Note: the PDK is modified. The flow below ran on IHP SG13G2 with a modified .lib file, in which the cells' delays, pin capacitances and power were randomly rescaled. The results are therefore not those of the original IHP SG13G2. The other PDK files (.lef, .gds, wire RC) are unchanged.

--- config.mk ---
export PLATFORM = ihp-sg13g2
export DESIGN_NAME = regfile_scoreboard
export DESIGN_NICKNAME = d
export VERILOG_FILES = /design/src/rtl/rv_pkg.sv /design/src/rtl/regfile_read_port.sv /design/src/rtl/regfile_scoreboard.sv
export SDC_FILE = /design/constraint.sdc
export NUM_CORES = 2
export LEC_CHECK = 0
export BUFFER_PORTS_ARGS = -buffer_cell sg13g2_buf_2
export CORE_MARGIN = 35
export CORE_UTILIZATION = 64
export CTS_CLUSTER_DIAMETER = 100
export DETAILED_ROUTE_END_ITERATION = 10
export LIB_FILES = /design/modified/sg13g2_stdcell_typ_1p20V_25C.lib
export MAX_ROUTING_LAYER = Metal4
export PLACE_DENSITY = 0.94
export SETUP_SLACK_MARGIN = 0.15
export SYNTH_ARGS = -nofsm -noshare
export SYNTH_HDL_FRONTEND = slang
export SYNTH_HIERARCHICAL = 1
export SYNTH_SLANG_ARGS = --single-unit
--- constraint.sdc ---
create_clock -name clk -period 1.1 [get_ports clk]
set_input_delay 0.055 -clock clk [delete_from_list [all_inputs] [get_ports clk]]
set_output_delay 0.055 -clock clk [all_outputs]
set_load 0.01 [all_outputs]
--- src/rtl/rv_pkg.sv ---
// Shared RV32 core definitions.
// Used by decode, writeback and the register file.
package rv_pkg;

  localparam int XLEN_DEF  = 32;
  localparam int NREGS_DEF = 32;

  typedef logic [4:0] reg_idx_t;

  localparam reg_idx_t ZERO_REG = 5'd0;

  function automatic int clog2(input int n);
    int r;
    r = 0;
    for (int i = 0; i < 32; i++)
      if ((1 << r) < n) r++;
    return r;
  endfunction

endpackage

--- src/rtl/regfile_read_port.sv ---
// One register file read port.
// x0 masking plus priority write-first bypass.
module regfile_read_port
  import rv_pkg::*;
#(
  parameter int XLEN = XLEN_DEF,
  parameter int NWR  = 2,
  parameter int AW   = 5
) (
  input  logic [AW-1:0]       addr,
  input  logic [XLEN-1:0]     word,
  input  logic                busy_bit,
  input  logic [NWR-1:0]      wr_en,
  input  logic [NWR*AW-1:0]   wr_addr,
  input  logic [NWR*XLEN-1:0] wr_data,
  output logic [XLEN-1:0]     data,
  output logic                busy
);

  logic            hit;
  logic [XLEN-1:0] byp;

  // highest-index matching write port supplies the bypass
  always_comb begin
    hit = 1'b0;
    byp = '0;
    for (int w = 0; w < NWR; w++) begin
      if (wr_en[w] && wr_addr[w*AW +: AW] == addr) begin
        hit = 1'b1;
        byp = wr_data[w*XLEN +: XLEN];
      end
    end
  end

  // x0 reads zero and is never busy
  always_comb begin
    data = '0;
    busy = 1'b0;
    if (addr != AW'(ZERO_REG)) begin
      data = hit ? byp : word;
      busy = busy_bit & ~hit;
    end
  end

endmodule

--- src/rtl/regfile_scoreboard.sv ---
// Multi-port integer register file with busy scoreboard.
// Same-cycle writes are bypassed to every read port.
module regfile_scoreboard
  import rv_pkg::*;
#(
  parameter  int XLEN  = XLEN_DEF,
  parameter  int NREGS = NREGS_DEF,
  parameter  int NRD   = 2,
  parameter  int NWR   = 2,
  localparam int AW    = clog2(NREGS)
) (
  input  logic                clk,
  input  logic                rst,
  input  logic [NRD*AW-1:0]   rd_addr,
  output logic [NRD*XLEN-1:0] rd_data,
  output logic [NRD-1:0]      rd_busy,
  input  logic [NWR-1:0]      wr_en,
  input  logic [NWR*AW-1:0]   wr_addr,
  input  logic [NWR*XLEN-1:0] wr_data,
  input  logic                iss_en,
  input  logic [AW-1:0]       iss_addr,
  input  logic                flush
);

  logic [XLEN-1:0]  regs [NREGS];
  logic [NREGS-1:0] busy;
  logic [NREGS-1:0] busy_nxt;
  logic [NREGS-1:0] wb_hit;

  // later ports overwrite earlier ones, so the highest index wins
  always_ff @(posedge clk) begin
    if (rst) begin
      for (int r = 0; r < NREGS; r++)
        regs[r] <= '0;
    end else begin
      for (int w = 0; w < NWR; w++)
        if (wr_en[w] && wr_addr[w*AW +: AW] != AW'(ZERO_REG))
          regs[wr_addr[w*AW +: AW]] <= wr_data[w*XLEN +: XLEN];
    end
  end

  // which registers see a writeback this cycle
  always_comb begin
    wb_hit = '0;
    for (int w = 0; w < NWR; w++)
      if (wr_en[w])
        wb_hit[wr_addr[w*AW +: AW]] = 1'b1;
  end

  // scoreboard: flush, then new producer, then writeback
  always_comb begin
    busy_nxt = busy;
    for (int r = 1; r < NREGS; r++) begin
      if (flush)
        busy_nxt[r] = 1'b0;
      else if (iss_en && iss_addr == AW'(r))
        busy_nxt[r] = 1'b1;
      else if (wb_hit[r])
        busy_nxt[r] = 1'b0;
    end
    busy_nxt[0] = 1'b0;
  end

  // busy vector register
  always_ff @(posedge clk) begin
    if (rst) busy <= '0;
    else     busy <= busy_nxt;
  end

  for (genvar p = 0; p < NRD; p++) begin : g_rd
    logic [AW-1:0] a;
    assign a = rd_addr[p*AW +: AW];

    regfile_read_port #(
      .XLEN (XLEN),
      .NWR  (NWR),
      .AW   (AW)
    ) u_rd (
      .addr     (a),
      .word     (regs[a]),
      .busy_bit (busy[a]),
      .wr_en    (wr_en),
      .wr_addr  (wr_addr),
      .wr_data  (wr_data),
      .data     (rd_data[p*XLEN +: XLEN]),
      .busy     (rd_busy[p])
    );
  end

endmodule
--- ihp-sg13g2_excerpts/config.mk ---
# Some lines of ihp-sg13g2/config.mk
# A value set with ?= is a default, which the design's own settings replace.
export DONT_USE_CELLS += \
sg13g2_lgcp_1 \
sg13g2_sighold \
sg13g2_slgcp_1 \
sg13g2_dfrbp_2
export CORE_MARGIN ?= 17.5
export PLACE_DENSITY ?= 0.65
export MIN_ROUTING_LAYER    ?= Metal2
export MAX_ROUTING_LAYER    ?= Metal5
--- ihp-sg13g2_excerpts/tech.lef ---
# Some lines of ihp-sg13g2/lef/sg13g2_tech.lef
LAYER Metal2
  TYPE ROUTING ;
  DIRECTION VERTICAL ;
  PITCH 0.48 ;
  WIDTH 0.20 ;
END Metal2
LAYER Metal3
  TYPE ROUTING ;
  DIRECTION HORIZONTAL ;
  PITCH 0.42 ;
  WIDTH 0.20 ;
END Metal3
LAYER Metal4
  TYPE ROUTING ;
  DIRECTION VERTICAL ;
  PITCH 0.48 ;
  WIDTH 0.20 ;
END Metal4
LAYER Metal5
  TYPE ROUTING ;
  DIRECTION HORIZONTAL ;
  PITCH 0.42 ;
  WIDTH 0.20 ;
END Metal5
# Some lines of ihp-sg13g2/lef/sg13g2_stdcell.lef
SITE CoreSite
  CLASS CORE ;
  SIZE 0.48 BY 3.78 ;
END CoreSite
--- ihp-sg13g2_excerpts/setRC.tcl ---
# Some lines of ihp-sg13g2/setRC.tcl
# kohm/um and pF/um, for estimates until the routed wires are extracted.
set_layer_rc -layer Metal2 -resistance 2.53519E-03 -capacitance 1.69121E-04
set_layer_rc -layer Metal3 -resistance 1.54329E-03 -capacitance 1.82832E-04
set_layer_rc -layer Metal4 -resistance 6.31424E-04 -capacitance 1.66454E-04
set_layer_rc -layer Metal5 -resistance 6.84051E-04 -capacitance 8.57431E-05
set_wire_rc -signal -resistance 2.07259E-03 -capacitance 1.73072E-04
set_wire_rc -clock -resistance 2.48603E-03 -capacitance 1.44812E-04
--- ihp-sg13g2_excerpts/modified/cells.lib ---
/* Modified .lib (not the original IHP SG13G2 values) */
/* An excerpt, not the whole library; the values are the modified ones that the flow read. It holds,
   for a selection of cell families, the type with the most total area after synthesis of run 1. It
   also covers part of the worst setup path after synthesis of run 1. Some of that path's arcs have
   their delay table, with only the index points near the path's slews and loads. Further tables are
   examples, with their first few index points only. Other cells, attributes and tables are omitted.
   */
/* /design/modified/sg13g2_stdcell_typ_1p20V_25C.lib (modified) */
library (sg13g2_stdcell_typ_1p20V_25C) {
  delay_model : table_lookup;
  capacitive_load_unit (1,pf);
  leakage_power_unit : "1pW";
  time_unit : "1ns";
  voltage_unit : "1V";
  nom_voltage : 1.2;
  power_lut_template (POWER_7x7ds1) {
    variable_1 : input_transition_time;
    variable_2 : total_output_net_capacitance;
  }
  lu_table_template (TIMING_DELAY_7x7ds1) {
    variable_1 : input_net_transition;
    variable_2 : total_output_net_capacitance;
  }
  power_lut_template (passive_POWER_7x1ds1) {
    variable_1 : input_transition_time;
  }
  cell (sg13g2_a21oi_1) {
    area : 9.072;
    cell_leakage_power : 111.043;
    pin (Y) {
      direction : "output";
      function : "!((A1*A2)+B1)";
      timing () {
        related_pin : "A1";
        timing_sense : negative_unate;
        timing_type : combinational;
        cell_rise (TIMING_DELAY_7x7ds1) {
          index_1 ("0.0186, 0.0966");
          index_2 ("0.001, 0.0234");
          values ( \
            "0.0337753, 0.128666", \
            "0.0523064, 0.152037" \
          );
        }
      }
      internal_power () {
        related_pin : "B1";
        rise_power (POWER_7x7ds1) {
          index_1 ("0.0186, 0.0966");
          index_2 ("0.001, 0.0234");
          values ( \
            "0.00352765, 0.00423149", \
            "0.00343414, 0.00384002" \
          );
        }
      }
    }
    pin (A1) {
      direction : "input";
      capacitance : 0.00358656;
      rise_capacitance : 0.00355324;
      fall_capacitance : 0.00361988;
    }
    pin (A2) {
      direction : "input";
      capacitance : 0.00362889;
      rise_capacitance : 0.00368403;
      fall_capacitance : 0.00357376;
    }
    pin (B1) {
      direction : "input";
      capacitance : 0.00342517;
      rise_capacitance : 0.00350907;
      fall_capacitance : 0.00334127;
    }
  }
  cell (sg13g2_and3_1) {
    area : 12.7008;
    cell_leakage_power : 156.928;
    pin (X) {
      direction : "output";
      function : "(A*B*C)";
      timing () {
        related_pin : "A";
        timing_sense : positive_unate;
        timing_type : combinational;
        cell_rise (TIMING_DELAY_7x7ds1) {
          index_1 ("0.0186, 0.0966");
          index_2 ("0.001, 0.0234, 0.039");
          values ( \
            "0.103385, 0.190334, 0.240892", \
            "0.139955, 0.227491, 0.278379" \
          );
        }
      }
    }
    pin (A) {
      direction : "input";
      capacitance : 0.00299215;
      rise_capacitance : 0.00298375;
      fall_capacitance : 0.00300054;
    }
    pin (B) {
      direction : "input";
      capacitance : 0.002967;
      rise_capacitance : 0.00301671;
      fall_capacitance : 0.0029173;
    }
    pin (C) {
      direction : "input";
      capacitance : 0.00297653;
      rise_capacitance : 0.0030404;
      fall_capacitance : 0.00291265;
    }
  }
  cell (sg13g2_buf_1) {
    area : 7.2576;
    cell_leakage_power : 93.7694;
    pin (X) {
      direction : "output";
      function : "A";
      timing () {
        related_pin : "A";
        timing_sense : positive_unate;
        timing_type : combinational;
        cell_rise (TIMING_DELAY_7x7ds1) {
          index_1 ("0.0186, 0.0966");
          index_2 ("0.001, 0.0234, 0.039, 0.0648, 0.108");
          values ( \
            "0.0313116, 0.0726485, 0.100101, 0.145416, 0.22111", \
            "0.0522738, 0.0940136, 0.121511, 0.166755, 0.242565" \
          );
        }
      }
    }
    pin (A) {
      direction : "input";
      capacitance : 0.0026708;
      rise_capacitance : 0.00270542;
      fall_capacitance : 0.00263618;
    }
  }
  cell (sg13g2_dfrbpq_1) {
    area : 48.9888;
    cell_leakage_power : 459.464;
    pin (Q) {
      direction : "output";
      function : "IQ";
      timing () {
        related_pin : "CLK";
        timing_sense : non_unate;
        timing_type : rising_edge;
        cell_rise (TIMING_DELAY_7x7ds1) {
          index_1 ("0.0186, 0.0966");
          index_2 ("0.001, 0.0234");
          values ( \
            "0.156312, 0.221556", \
            "0.193883, 0.259702" \
          );
        }
      }
    }
    pin (CLK) {
      direction : "input";
      capacitance : 0.0034344;
      rise_capacitance : 0.00368199;
      fall_capacitance : 0.00314555;
      internal_power () {
        rise_power (passive_POWER_7x1ds1) {
          index_1 ("0.0186, 0.0966");
          values ( \
            "0.0118201, 0.0114067" \
          );
        }
      }
    }
    pin (D) {
      direction : "input";
      capacitance : 0.00176033;
      rise_capacitance : 0.00174782;
      fall_capacitance : 0.00177285;
    }
    pin (RESET_B) {
      direction : "input";
      capacitance : 0.00630746;
      rise_capacitance : 0.00631977;
      fall_capacitance : 0.00629719;
    }
    ff (IQ,IQN) {
      clear : "RESET_B'";
      clocked_on : "CLK";
      next_state : "D";
    }
  }
  cell (sg13g2_inv_1) {
    area : 5.4432;
    cell_leakage_power : 80.0141;
    pin (Y) {
      direction : "output";
      function : "!(A)";
      timing () {
        related_pin : "A";
        timing_sense : negative_unate;
        timing_type : combinational;
        cell_fall (TIMING_DELAY_7x7ds1) {
          index_1 ("0.0186, 0.0966");
          index_2 ("0.001, 0.0234");
          values ( \
            "0.0204803, 0.0743126", \
            "0.0408747, 0.121385" \
          );
        }
      }
    }
    pin (A) {
      direction : "input";
      capacitance : 0.00430117;
      rise_capacitance : 0.0043788;
      fall_capacitance : 0.00422357;
    }
  }
  cell (sg13g2_mux4_1) {
    area : 38.1024;
    cell_leakage_power : 320.833;
    pin (X) {
      direction : "output";
      function : "(A0*(!S0*!S1))+(A1*(S0*!S1))+(A2*(!S0*S1))+(A3*(S0*S1))";
      timing () {
        related_pin : "A3";
        timing_sense : positive_unate;
        timing_type : combinational;
        cell_rise (TIMING_DELAY_7x7ds1) {
          index_1 ("0.0186, 0.0966");
          index_2 ("0.001, 0.0234");
          values ( \
            "0.103819, 0.164123", \
            "0.130502, 0.190936" \
          );
        }
      }
      internal_power () {
        related_pin : "S1";
        rise_power (POWER_7x7ds1) {
          index_1 ("0.0186, 0.0966, 0.174");
          index_2 ("0.001, 0.0234");
          values ( \
            "0.00676719, 0.00703946", \
            "0.00703418, 0.00736397", \
            "0.00728166, 0.00753109" \
          );
        }
      }
    }
    pin (A0) {
      direction : "input";
      capacitance : 0.00297717;
      rise_capacitance : 0.00302369;
      fall_capacitance : 0.00293064;
    }
    pin (A1) {
      direction : "input";
      capacitance : 0.00295292;
      rise_capacitance : 0.00299659;
      fall_capacitance : 0.00290927;
    }
    pin (A2) {
      direction : "input";
      capacitance : 0.00297572;
      rise_capacitance : 0.0030204;
      fall_capacitance : 0.00293105;
    }
    pin (A3) {
      direction : "input";
      capacitance : 0.00304181;
      rise_capacitance : 0.00308523;
      fall_capacitance : 0.00299838;
    }
    pin (S0) {
      direction : "input";
      capacitance : 0.00882619;
      rise_capacitance : 0.0105188;
      fall_capacitance : 0.00713358;
    }
    pin (S1) {
      direction : "input";
      capacitance : 0.00536931;
      rise_capacitance : 0.00542843;
      fall_capacitance : 0.0053102;
    }
  }
  cell (sg13g2_nand2_1) {
    area : 7.2576;
    cell_leakage_power : 82.0581;
    pin (Y) {
      direction : "output";
      function : "!(A*B)";
      timing () {
        related_pin : "A";
        timing_sense : negative_unate;
        timing_type : combinational;
        cell_rise (TIMING_DELAY_7x7ds1) {
          index_1 ("0.0186, 0.0966, 0.174");
          index_2 ("0.001, 0.0234, 0.039");
          values ( \
            "0.0149939, 0.0573278, 0.0858634", \
            "0.0288457, 0.0854786, 0.115032", \
            "0.0357583, 0.107783, 0.140866" \
          );
        }
      }
    }
    pin (A) {
      direction : "input";
      capacitance : 0.00398258;
      rise_capacitance : 0.00404014;
      fall_capacitance : 0.00392502;
    }
    pin (B) {
      direction : "input";
      capacitance : 0.00410981;
      rise_capacitance : 0.00427252;
      fall_capacitance : 0.00394708;
    }
  }
  cell (sg13g2_nor3_1) {
    area : 9.072;
    cell_leakage_power : 111.248;
    pin (Y) {
      direction : "output";
      function : "!(A+B+C)";
    }
    pin (A) {
      direction : "input";
      capacitance : 0.00370351;
      rise_capacitance : 0.00365326;
      fall_capacitance : 0.00375374;
    }
    pin (B) {
      direction : "input";
      capacitance : 0.00371738;
      rise_capacitance : 0.00370556;
      fall_capacitance : 0.00372921;
    }
    pin (C) {
      direction : "input";
      capacitance : 0.00356547;
      rise_capacitance : 0.0036607;
      fall_capacitance : 0.00347025;
    }
  }
  cell (sg13g2_nor4_1) {
    area : 10.8864;
    pin (Y) {
      direction : "output";
      function : "!(A+B+C+D)";
      timing () {
        related_pin : "A";
        timing_sense : negative_unate;
        timing_type : combinational;
        cell_rise (TIMING_DELAY_7x7ds1) {
          index_1 ("0.0186, 0.0966");
          index_2 ("0.001, 0.0234");
          values ( \
            "0.130933, 0.43234", \
            "0.159512, 0.4618" \
          );
        }
      }
    }
    pin (A) {
      direction : "input";
      capacitance : 0.0036737;
      rise_capacitance : 0.00363145;
      fall_capacitance : 0.00371594;
    }
    pin (B) {
      direction : "input";
      capacitance : 0.00369369;
      rise_capacitance : 0.00368246;
      fall_capacitance : 0.00370491;
    }
    pin (C) {
      direction : "input";
      capacitance : 0.00365597;
      rise_capacitance : 0.00367299;
      fall_capacitance : 0.00363893;
    }
    pin (D) {
      direction : "input";
      capacitance : 0.00348409;
      rise_capacitance : 0.00359709;
      fall_capacitance : 0.0033711;
    }
  }
  cell (sg13g2_o21ai_1) {
    area : 9.072;
    cell_leakage_power : 112.71;
    pin (Y) {
      direction : "output";
      function : "!((A1+A2)*B1)";
      timing () {
        related_pin : "A1";
        timing_sense : negative_unate;
        timing_type : combinational;
        cell_rise (TIMING_DELAY_7x7ds1) {
          index_1 ("0.0186, 0.0966, 0.174");
          index_2 ("0.001, 0.0234");
          values ( \
            "0.0581521, 0.194555", \
            "0.082953, 0.222748", \
            "0.0990791, 0.246876" \
          );
        }
      }
    }
    pin (A1) {
      direction : "input";
      capacitance : 0.00414701;
      rise_capacitance : 0.00426094;
      fall_capacitance : 0.00403307;
    }
    pin (A2) {
      direction : "input";
      capacitance : 0.00410894;
      rise_capacitance : 0.00433887;
      fall_capacitance : 0.003879;
    }
    pin (B1) {
      direction : "input";
      capacitance : 0.00394784;
      rise_capacitance : 0.00405853;
      fall_capacitance : 0.00383716;
    }
  }
  cell (sg13g2_or2_1) {
    area : 9.072;
    cell_leakage_power : 163.151;
    pin (X) {
      direction : "output";
      function : "(A+B)";
      timing () {
        related_pin : "A";
        timing_sense : positive_unate;
        timing_type : combinational;
        cell_rise (TIMING_DELAY_7x7ds1) {
          index_1 ("0.0186, 0.0966");
          index_2 ("0.001, 0.0234");
          values ( \
            "0.0501664, 0.108883", \
            "0.0832421, 0.142425" \
          );
        }
      }
    }
    pin (A) {
      direction : "input";
      capacitance : 0.00343156;
      rise_capacitance : 0.00341843;
      fall_capacitance : 0.00344468;
    }
    pin (B) {
      direction : "input";
      capacitance : 0.003193;
      rise_capacitance : 0.00326505;
      fall_capacitance : 0.00312093;
    }
  }
  cell (sg13g2_tiehi) {
    area : 7.2576;
    cell_leakage_power : 37.743;
    pin (L_HI) {
      direction : "output";
      function : "1";
    }
  }
  cell (sg13g2_xnor2_1) {
    area : 14.5152;
    cell_leakage_power : 237.616;
    pin (Y) {
      direction : "output";
      function : "!(A^B)";
      timing () {
        related_pin : "A";
        timing_sense : non_unate;
        timing_type : combinational;
        cell_rise (TIMING_DELAY_7x7ds1) {
          index_1 ("0.0186, 0.0966, 0.174");
          index_2 ("0.001, 0.0234");
          values ( \
            "0.041885, 0.14354", \
            "0.0630921, 0.168309", \
            "0.0762663, 0.189703" \
          );
        }
      }
    }
    pin (A) {
      direction : "input";
      capacitance : 0.00708346;
      rise_capacitance : 0.00712527;
      fall_capacitance : 0.00704164;
    }
    pin (B) {
      direction : "input";
      capacitance : 0.00641127;
      rise_capacitance : 0.00643811;
      fall_capacitance : 0.00638443;
    }
  }
}
(results with the modified .lib)
* The excerpt's cells in the synthesized netlist of run 1
Instances and area:
- dfrbpq_1 | number 1023, total area 50115.5 µm²
- mux4_1 | number 473, total area 18022.4 µm²
- a21oi_1 | number 1021, total area 9262.5 µm²
- o21ai_1 | number 975, total area 8845.2 µm²
- nor3_1 | number 758, total area 6876.6 µm²
- nand2_1 | number 894, total area 6488.3 µm²
- inv_1 | number 1002, total area 5454.1 µm²
- buf_1 | number 539, total area 3911.8 µm²
- and3_1 | number 69, total area 876.4 µm²
- or2_1 | number 23, total area 208.7 µm²
- nor4_1 | number 19, total area 206.8 µm²
- xnor2_1 | number 12, total area 174.2 µm²
- tiehi | number 1, total area 7.3 µm²
- types not in the excerpt (25) | number 1893, total area 23457.8 µm²
- all cells | number 8702, total area 133907.6 µm²

* Slew, load and delay along the worst setup path after synthesis of run 1
No wires, ideal clock.
Start of the path: path kind in2out, arrival at the input port 0.0550 ns
Arcs:
- buf_1 | timing arc A to X, edges rise to rise, input slew 0.0000 ns, load capacitance 0.0107 pF, cell delay 0.0441 ns, output arrival 0.0991 ns
- buf_2 | timing arc A to X, edges rise to rise, input slew 0.0332 ns, load capacitance 0.0312 pF, cell delay 0.0690 ns, output arrival 0.1680 ns
- buf_1 | timing arc A to X, edges rise to rise, input slew 0.0466 ns, load capacitance 0.1052 pF, cell delay 0.2239 ns, output arrival 0.3919 ns
- mux4_1 | timing arc S0 to X, edges rise to rise, input slew 0.2733 ns, load capacitance 0.0031 pF, cell delay 0.1674 ns, output arrival 0.5593 ns
- mux4_1 | timing arc A3 to X, edges rise to rise, input slew 0.0308 ns, load capacitance 0.0043 pF, cell delay 0.1168 ns, output arrival 0.6761 ns
- nand2_1 | timing arc B to Y, edges rise to fall, input slew 0.0302 ns, load capacitance 0.0039 pF, cell delay 0.0338 ns, output arrival 0.7098 ns
- nand2_1 | timing arc A to Y, edges fall to rise, input slew 0.0366 ns, load capacitance 0.0044 pF, cell delay 0.0251 ns, output arrival 0.7349 ns
- inv_1 | timing arc A to Y, edges rise to fall, input slew 0.0245 ns, load capacitance 0.0037 pF, cell delay 0.0288 ns, output arrival 0.7637 ns
- nor4_1 | timing arc A to Y, edges fall to rise, input slew 0.0199 ns, load capacitance 0.0100 pF, cell delay 0.2525 ns, output arrival 1.0162 ns
At the end point: arrival 1.0162 ns, required time 1.0450 ns, setup slack 0.0288 ns

(results with the modified .lib)
==> key figures, run 1 <==
Logic synthesis
  – Area leader, netlist: dfrbpq_1
  – Synth top area cells: dfrbpq_1, mux4_1, a21oi_1
  – Post-synthesis sequential area ratio: a little under two fifths
  – Synthesized area: approximately 130000 sq um
  – Synth Instances: 8702
  – Yosys warns: 5
  – Syn_area_per_cell: around 15 sq um
  – Unique masters post-synth: 38
  – Synth Register Bits: roughly 1k
  – Synth top area share: between 30% and 40%

Clocking
  – Clock root buffer: buf_16
  – CTS Sinks: roughly 1k
  – Clk buf depth: 4
  – CTS-repair resized insts: about 670
  – Setup Fix Bufs, Post-CTS: between 200 and 250
  – CTS buffer count: about 180
  – CTS Hold Buffers Added: 30
  – # H-tree levels: 5

Status
  – Stopped at: clock tree synthesis
  – Status: did not finish
  – Log Error: [ERROR DPL-0033] detailed placement checks failed during check placement.

Placed design
  – Dpl ws: -372 ps
  – Hpwl dp: 419000 um
  – GP Congestion: between 0.8 and 0.9
  – Placed cells: 10.9k
  – IO Port Bufs: 160

Floorplan
  – Die span in y: 527 um
  – Die Width: about 530 um
  – Initial core utilization: ~65%
  – Io pins: between 150 and 200
  – FP Rows: 120
==> synthesized netlist by cell type <==
cell / instances
inv_1: 1002
nor2b_1: 62
or2_1: 23
a221oi_1: 142
and2_1: 22
mux2_1: 293
buf_1: 539
nor2_1: 228
nand3b_1: 8
nor4_1: 19
buf_8: 33
nand2_1: 894
buf_16: 13
tiehi: 1
nor4_2: 6
xnor2_1: 12
nor2_2: 18
buf_4: 165
mux4_1: 473
and3_1: 69
inv_2: 3
nor3_2: 95
a21oi_1: 1021
a21o_1: 16
a22oi_1: 255
nand2b_1: 34
and4_1: 2
or3_1: 2
nor2b_2: 1
o21ai_1: 975
nand3_1: 107
buf_2: 371
nor3_1: 758
or3_2: 1
xor2_1: 8
nand4_1: 6
dfrbpq_1: 1023
nand2_2: 2
==> logic make-up after synthesis <==
group                  share of synthesized area (%)
AND/OR/NAND/NOR                                 15.3
XOR/XNOR                                       0.217
AO/OA/AOI/OAI                                   17.3
buffers and inverters                           12.3
multiplexers                                    17.4
other                                        0.00542
flip-flops                                      37.4
==> stage by stage <==
stage                     instance area, sq um  util [%]
after floorplan                         142000         -
after detailed placement                156000      75.4
after global placement                  156000      75.4
==> run 2, diff against run 1 <==
Settings changed: CORE_UTILIZATION 64 to 40, CTS_CLUSTER_DIAMETER 100 to not set, MAX_ROUTING_LAYER Metal4 to not set, PLACE_DENSITY 0.94 to not set, PLACE_DENSITY_LB_ADDON set to 0.15, SETUP_SLACK_MARGIN 0.15 to not set.
(results with the modified .lib)
==> run 2 against run 1 <==
Against the previous run: the flow now finishes, with violations (max-fanout violations, negative setup slack); synthesized area unchanged; synthesized cell count unchanged.
==> key figures, run 2 <==
STA
  – Max-fanout violation count: 1
  – Slew headroom: between 80% and 90%
  – Final worst setup slack: -630 ps
  – Worst hold slack: about 120 ps
  – Final setup vio count: slightly below 70
  – Worst slew pin tran: 466 ps
  – Final worst clock skew: 0 ps
  – Final Critical Period: ~1700 ps
  – Fin. max-slew vios: 0
  – RSZ-0062 raised after global routing: yes
  – Setup tns final: -14660 ps
  – Hold Vio Cnt, Final: 0
  – Fmax achieved: 0.578 GHz
  – Period utilisation layout: 157%

Clocking
  – CTS buffer count: 177 (-0.56%)
  – TritonCTS clock tree: built
  – CTS Sinks: 1023 (unchanged)
  – Clk buf depth: 4 (unchanged)
  – Clock root buffer: buf_16
  – Reg clk slew, reported paths: approximately 20 ps
  – # H-tree levels: 5 (unchanged)
  – Clock Latency Late Sink: approximately 280 ps

Run
  – Maxcap violations: 0

Critical path
  – CP top delay family: buffers and inverters
  – Critical setup path kind: reg2reg
  – CP arrival: between 1500 and 2000 ps
  – Startpoint class of the critical path: flop
  – Cell repeated most along the worst path: buf_1
  – Worst-path maximum fanout: 2
  – CP max stage delay: 180 ps
  – Slowest cell on crit path: dfrbpq_2
  – Worst setup EP type: flop
  – Worst path bufs/invs: 31
  – Critical Path RT: 1250 ps

Placed design
  – IO Port Bufs: 160 (unchanged)
  – Hpwl dp: 399000 um (-4.8%)
  – Dpl ws: -620 ps (-248 ps)
  – GP Congestion: 0.564 (-33%)

Logic synthesis
  – Synthesized area: 134000 sq um (unchanged)
  – Most frequent cells after synthesis: dfrbpq_1, a21oi_1, inv_1
  – Syn_area_per_cell: 15.4 sq um (unchanged)
  – Most common cell in the synthesized netlist: dfrbpq_1
  – Synth top area cells: dfrbpq_1, mux4_1, a21oi_1
  – Synth top area share: 37.4% (unchanged)
  – Synth Instances: 8702 (unchanged)
  – Most used DFF post-synth: dfrbpq_1
  – Post-synthesis sequential area ratio: 37.4% (unchanged)
  – Unique masters post-synth: 38 (unchanged)
  – Yosys warns: 5 (unchanged)
  – Synth Register Bits: 1023 (unchanged)
  – Area leader, netlist: dfrbpq_1

Route
  – Pre-antenna DRT Iters: 5
  – First DRT Iteration DRCs: 6733
  – Via/cell ratio: between 6 and 7
  – Metal2 WL: roughly 210000 um
  – Metal4 Wirelength: roughly 38000 um
  – Via count: 77.3k
  – Wirelength per Cell: about 42 um
  – Total detailed-routing wirelength: just under 500000 um
  – Remaining DRCs: 0
  – Metal3 wire length: around 230000 um
  – DRT antenna net count: 0

Global route
  – Total gr overflow: 0
  – Initial antenna violation count: 6
  – Total GRT Usage: around 14%
  – Number of global-route vias before repair: approximately 73k
  – Pin count of the biggest net entering global routing: 17
  – First-pass GRT wire length: 666000 um

Floorplan
  – FP Rows: 152 (+27%)
  – Std-Cell Core Area: around 330000 sq um
  – Die span in y: 649 um (+23%)
  – Initial core utilization: 40.3% (-24 points)
  – Die Width: 649 um (+23%)
  – TAP cells: 0
  – Die ar.: 421000 sq um
  – Io pins: 161 (unchanged)

Cells and area
  – Max reg flops: between 900 and 1k
  – Syn-to-layout area delta: 29.5%
  – Register name with the most flops: regs
  – FILL cells: 18.9k
  – Regs by FF count: regs x992, busy x31
  – Flip-flop and latch area: slightly above 50000 sq um
  – Commonest cells after routing, fill and taps aside: buf_1, tiehi, a21oi_1, o21ai_1, nand2_1
  – Total Nets Final: roughly 12k
  – Most common cell after layout, fill and taps aside: buf_1
  – Multi-input logic area: a little under 70000 sq um
  – Layout cell share with drive strength beyond 1: between 20% and 30%

Status
  – Status: finished with violations
  – Failing checks: max-fanout violations, negative setup slack

Pwr
  – Static leakage: around 7.8 uW
  – VDD IR max: ~37 mV
  – Design Power: 119000 uW
  – Power density over the cells: ~690 nW/um^2

Min path
  – Hold crit path type: in2reg
-- run 2: cell counts after synthesis --
No cell type changed its count.
-- run 2: metal layers --
metal   track usage [%]  part of all wire [%]  up-vias
Metal2             31.1                    44    36500
Metal5            0.351                  0.86        -
Metal4             1.22                   7.8      150
Metal3             25.0                    48     4167
Metal1                -                     -    36400
-- run 2: repair_timing --
action,4_1_cts,5_1_grt
hold buffers,94,0
hold endpoints to repair,355,0
setup buffers,130,41
pin swaps,144,133
setup endpoints to repair,66,67
resized for setup,486,141
-- run 2: path summary, 6_finish.rpt --
check	endpoint	start	slack [ps]	depth (start not counted)
setup / recovery	regs[29][31]$_DFFE_PP_	regs[29][31]$_DFFE_PP_	-630	34
hold / removal	regs[7][12]$_DFFE_PP_	wr_data[12]	120	4
setup reg to reg	regs[29][31]$_DFFE_PP_	regs[29][31]$_DFFE_PP_	-630	34
hold reg to reg	regs[4][22]$_DFFE_PP_	regs[4][22]$_DFFE_PP_	290	2
-- run 2: final cells by class --
class,instances,area share [%]
Antenna cell,1,0.00314
Multi-Input combinational cell,5552,39.0
Timing Repair Buffer,2818,19.5
Clock buffer,178,4.63
Inverter,1005,3.32
Tie cell,1023,4.28
Sequential cell,1023,29.2
-- run 2: logic make-up (layout without fill, tap and decap cells) --
family | Yosys count | in the layout | share of synthesized area, %
flip-flops | 1023 | 1023 | 37.4
buffers and inverters | 2126 | 4001 | 12.3
multiplexers | 766 | 766 | 17.4
XOR/XNOR | 20 | 20 | 0.217
AND/OR/NAND/NOR | 2357 | 2357 | 15.3
other | 1 | 1024 | 0.00542
AO/OA/AOI/OAI | 2409 | 2409 | 17.3
-- run 2: worst min-delay path, stage by stage --
cell     delay [ps]
buf_2            50
buf_2           120
a21oi_1          70
a21oi_1          40
-- run 2: power breakdown --
group / switching (uW) / internal (uW)
sequential: 497 / 55400
combinational: 6880 / 6560
clock: 14800 / 35100
-- run 2: metrics by stage --
stage / instances / area (sq um) / utilization, %
after floorplan: 9724 / 141000 / -
after global placement: 11200 / 162000 / 48.6
after detailed placement: 11200 / 162000 / 48.6
after CTS: 11600 / 173000 / 52.0
after global routing: 11600 / 173000 / 52.2
final: 11600 / 173000 / 52.2
Note: power is estimated with default switching activity, not from simulation.
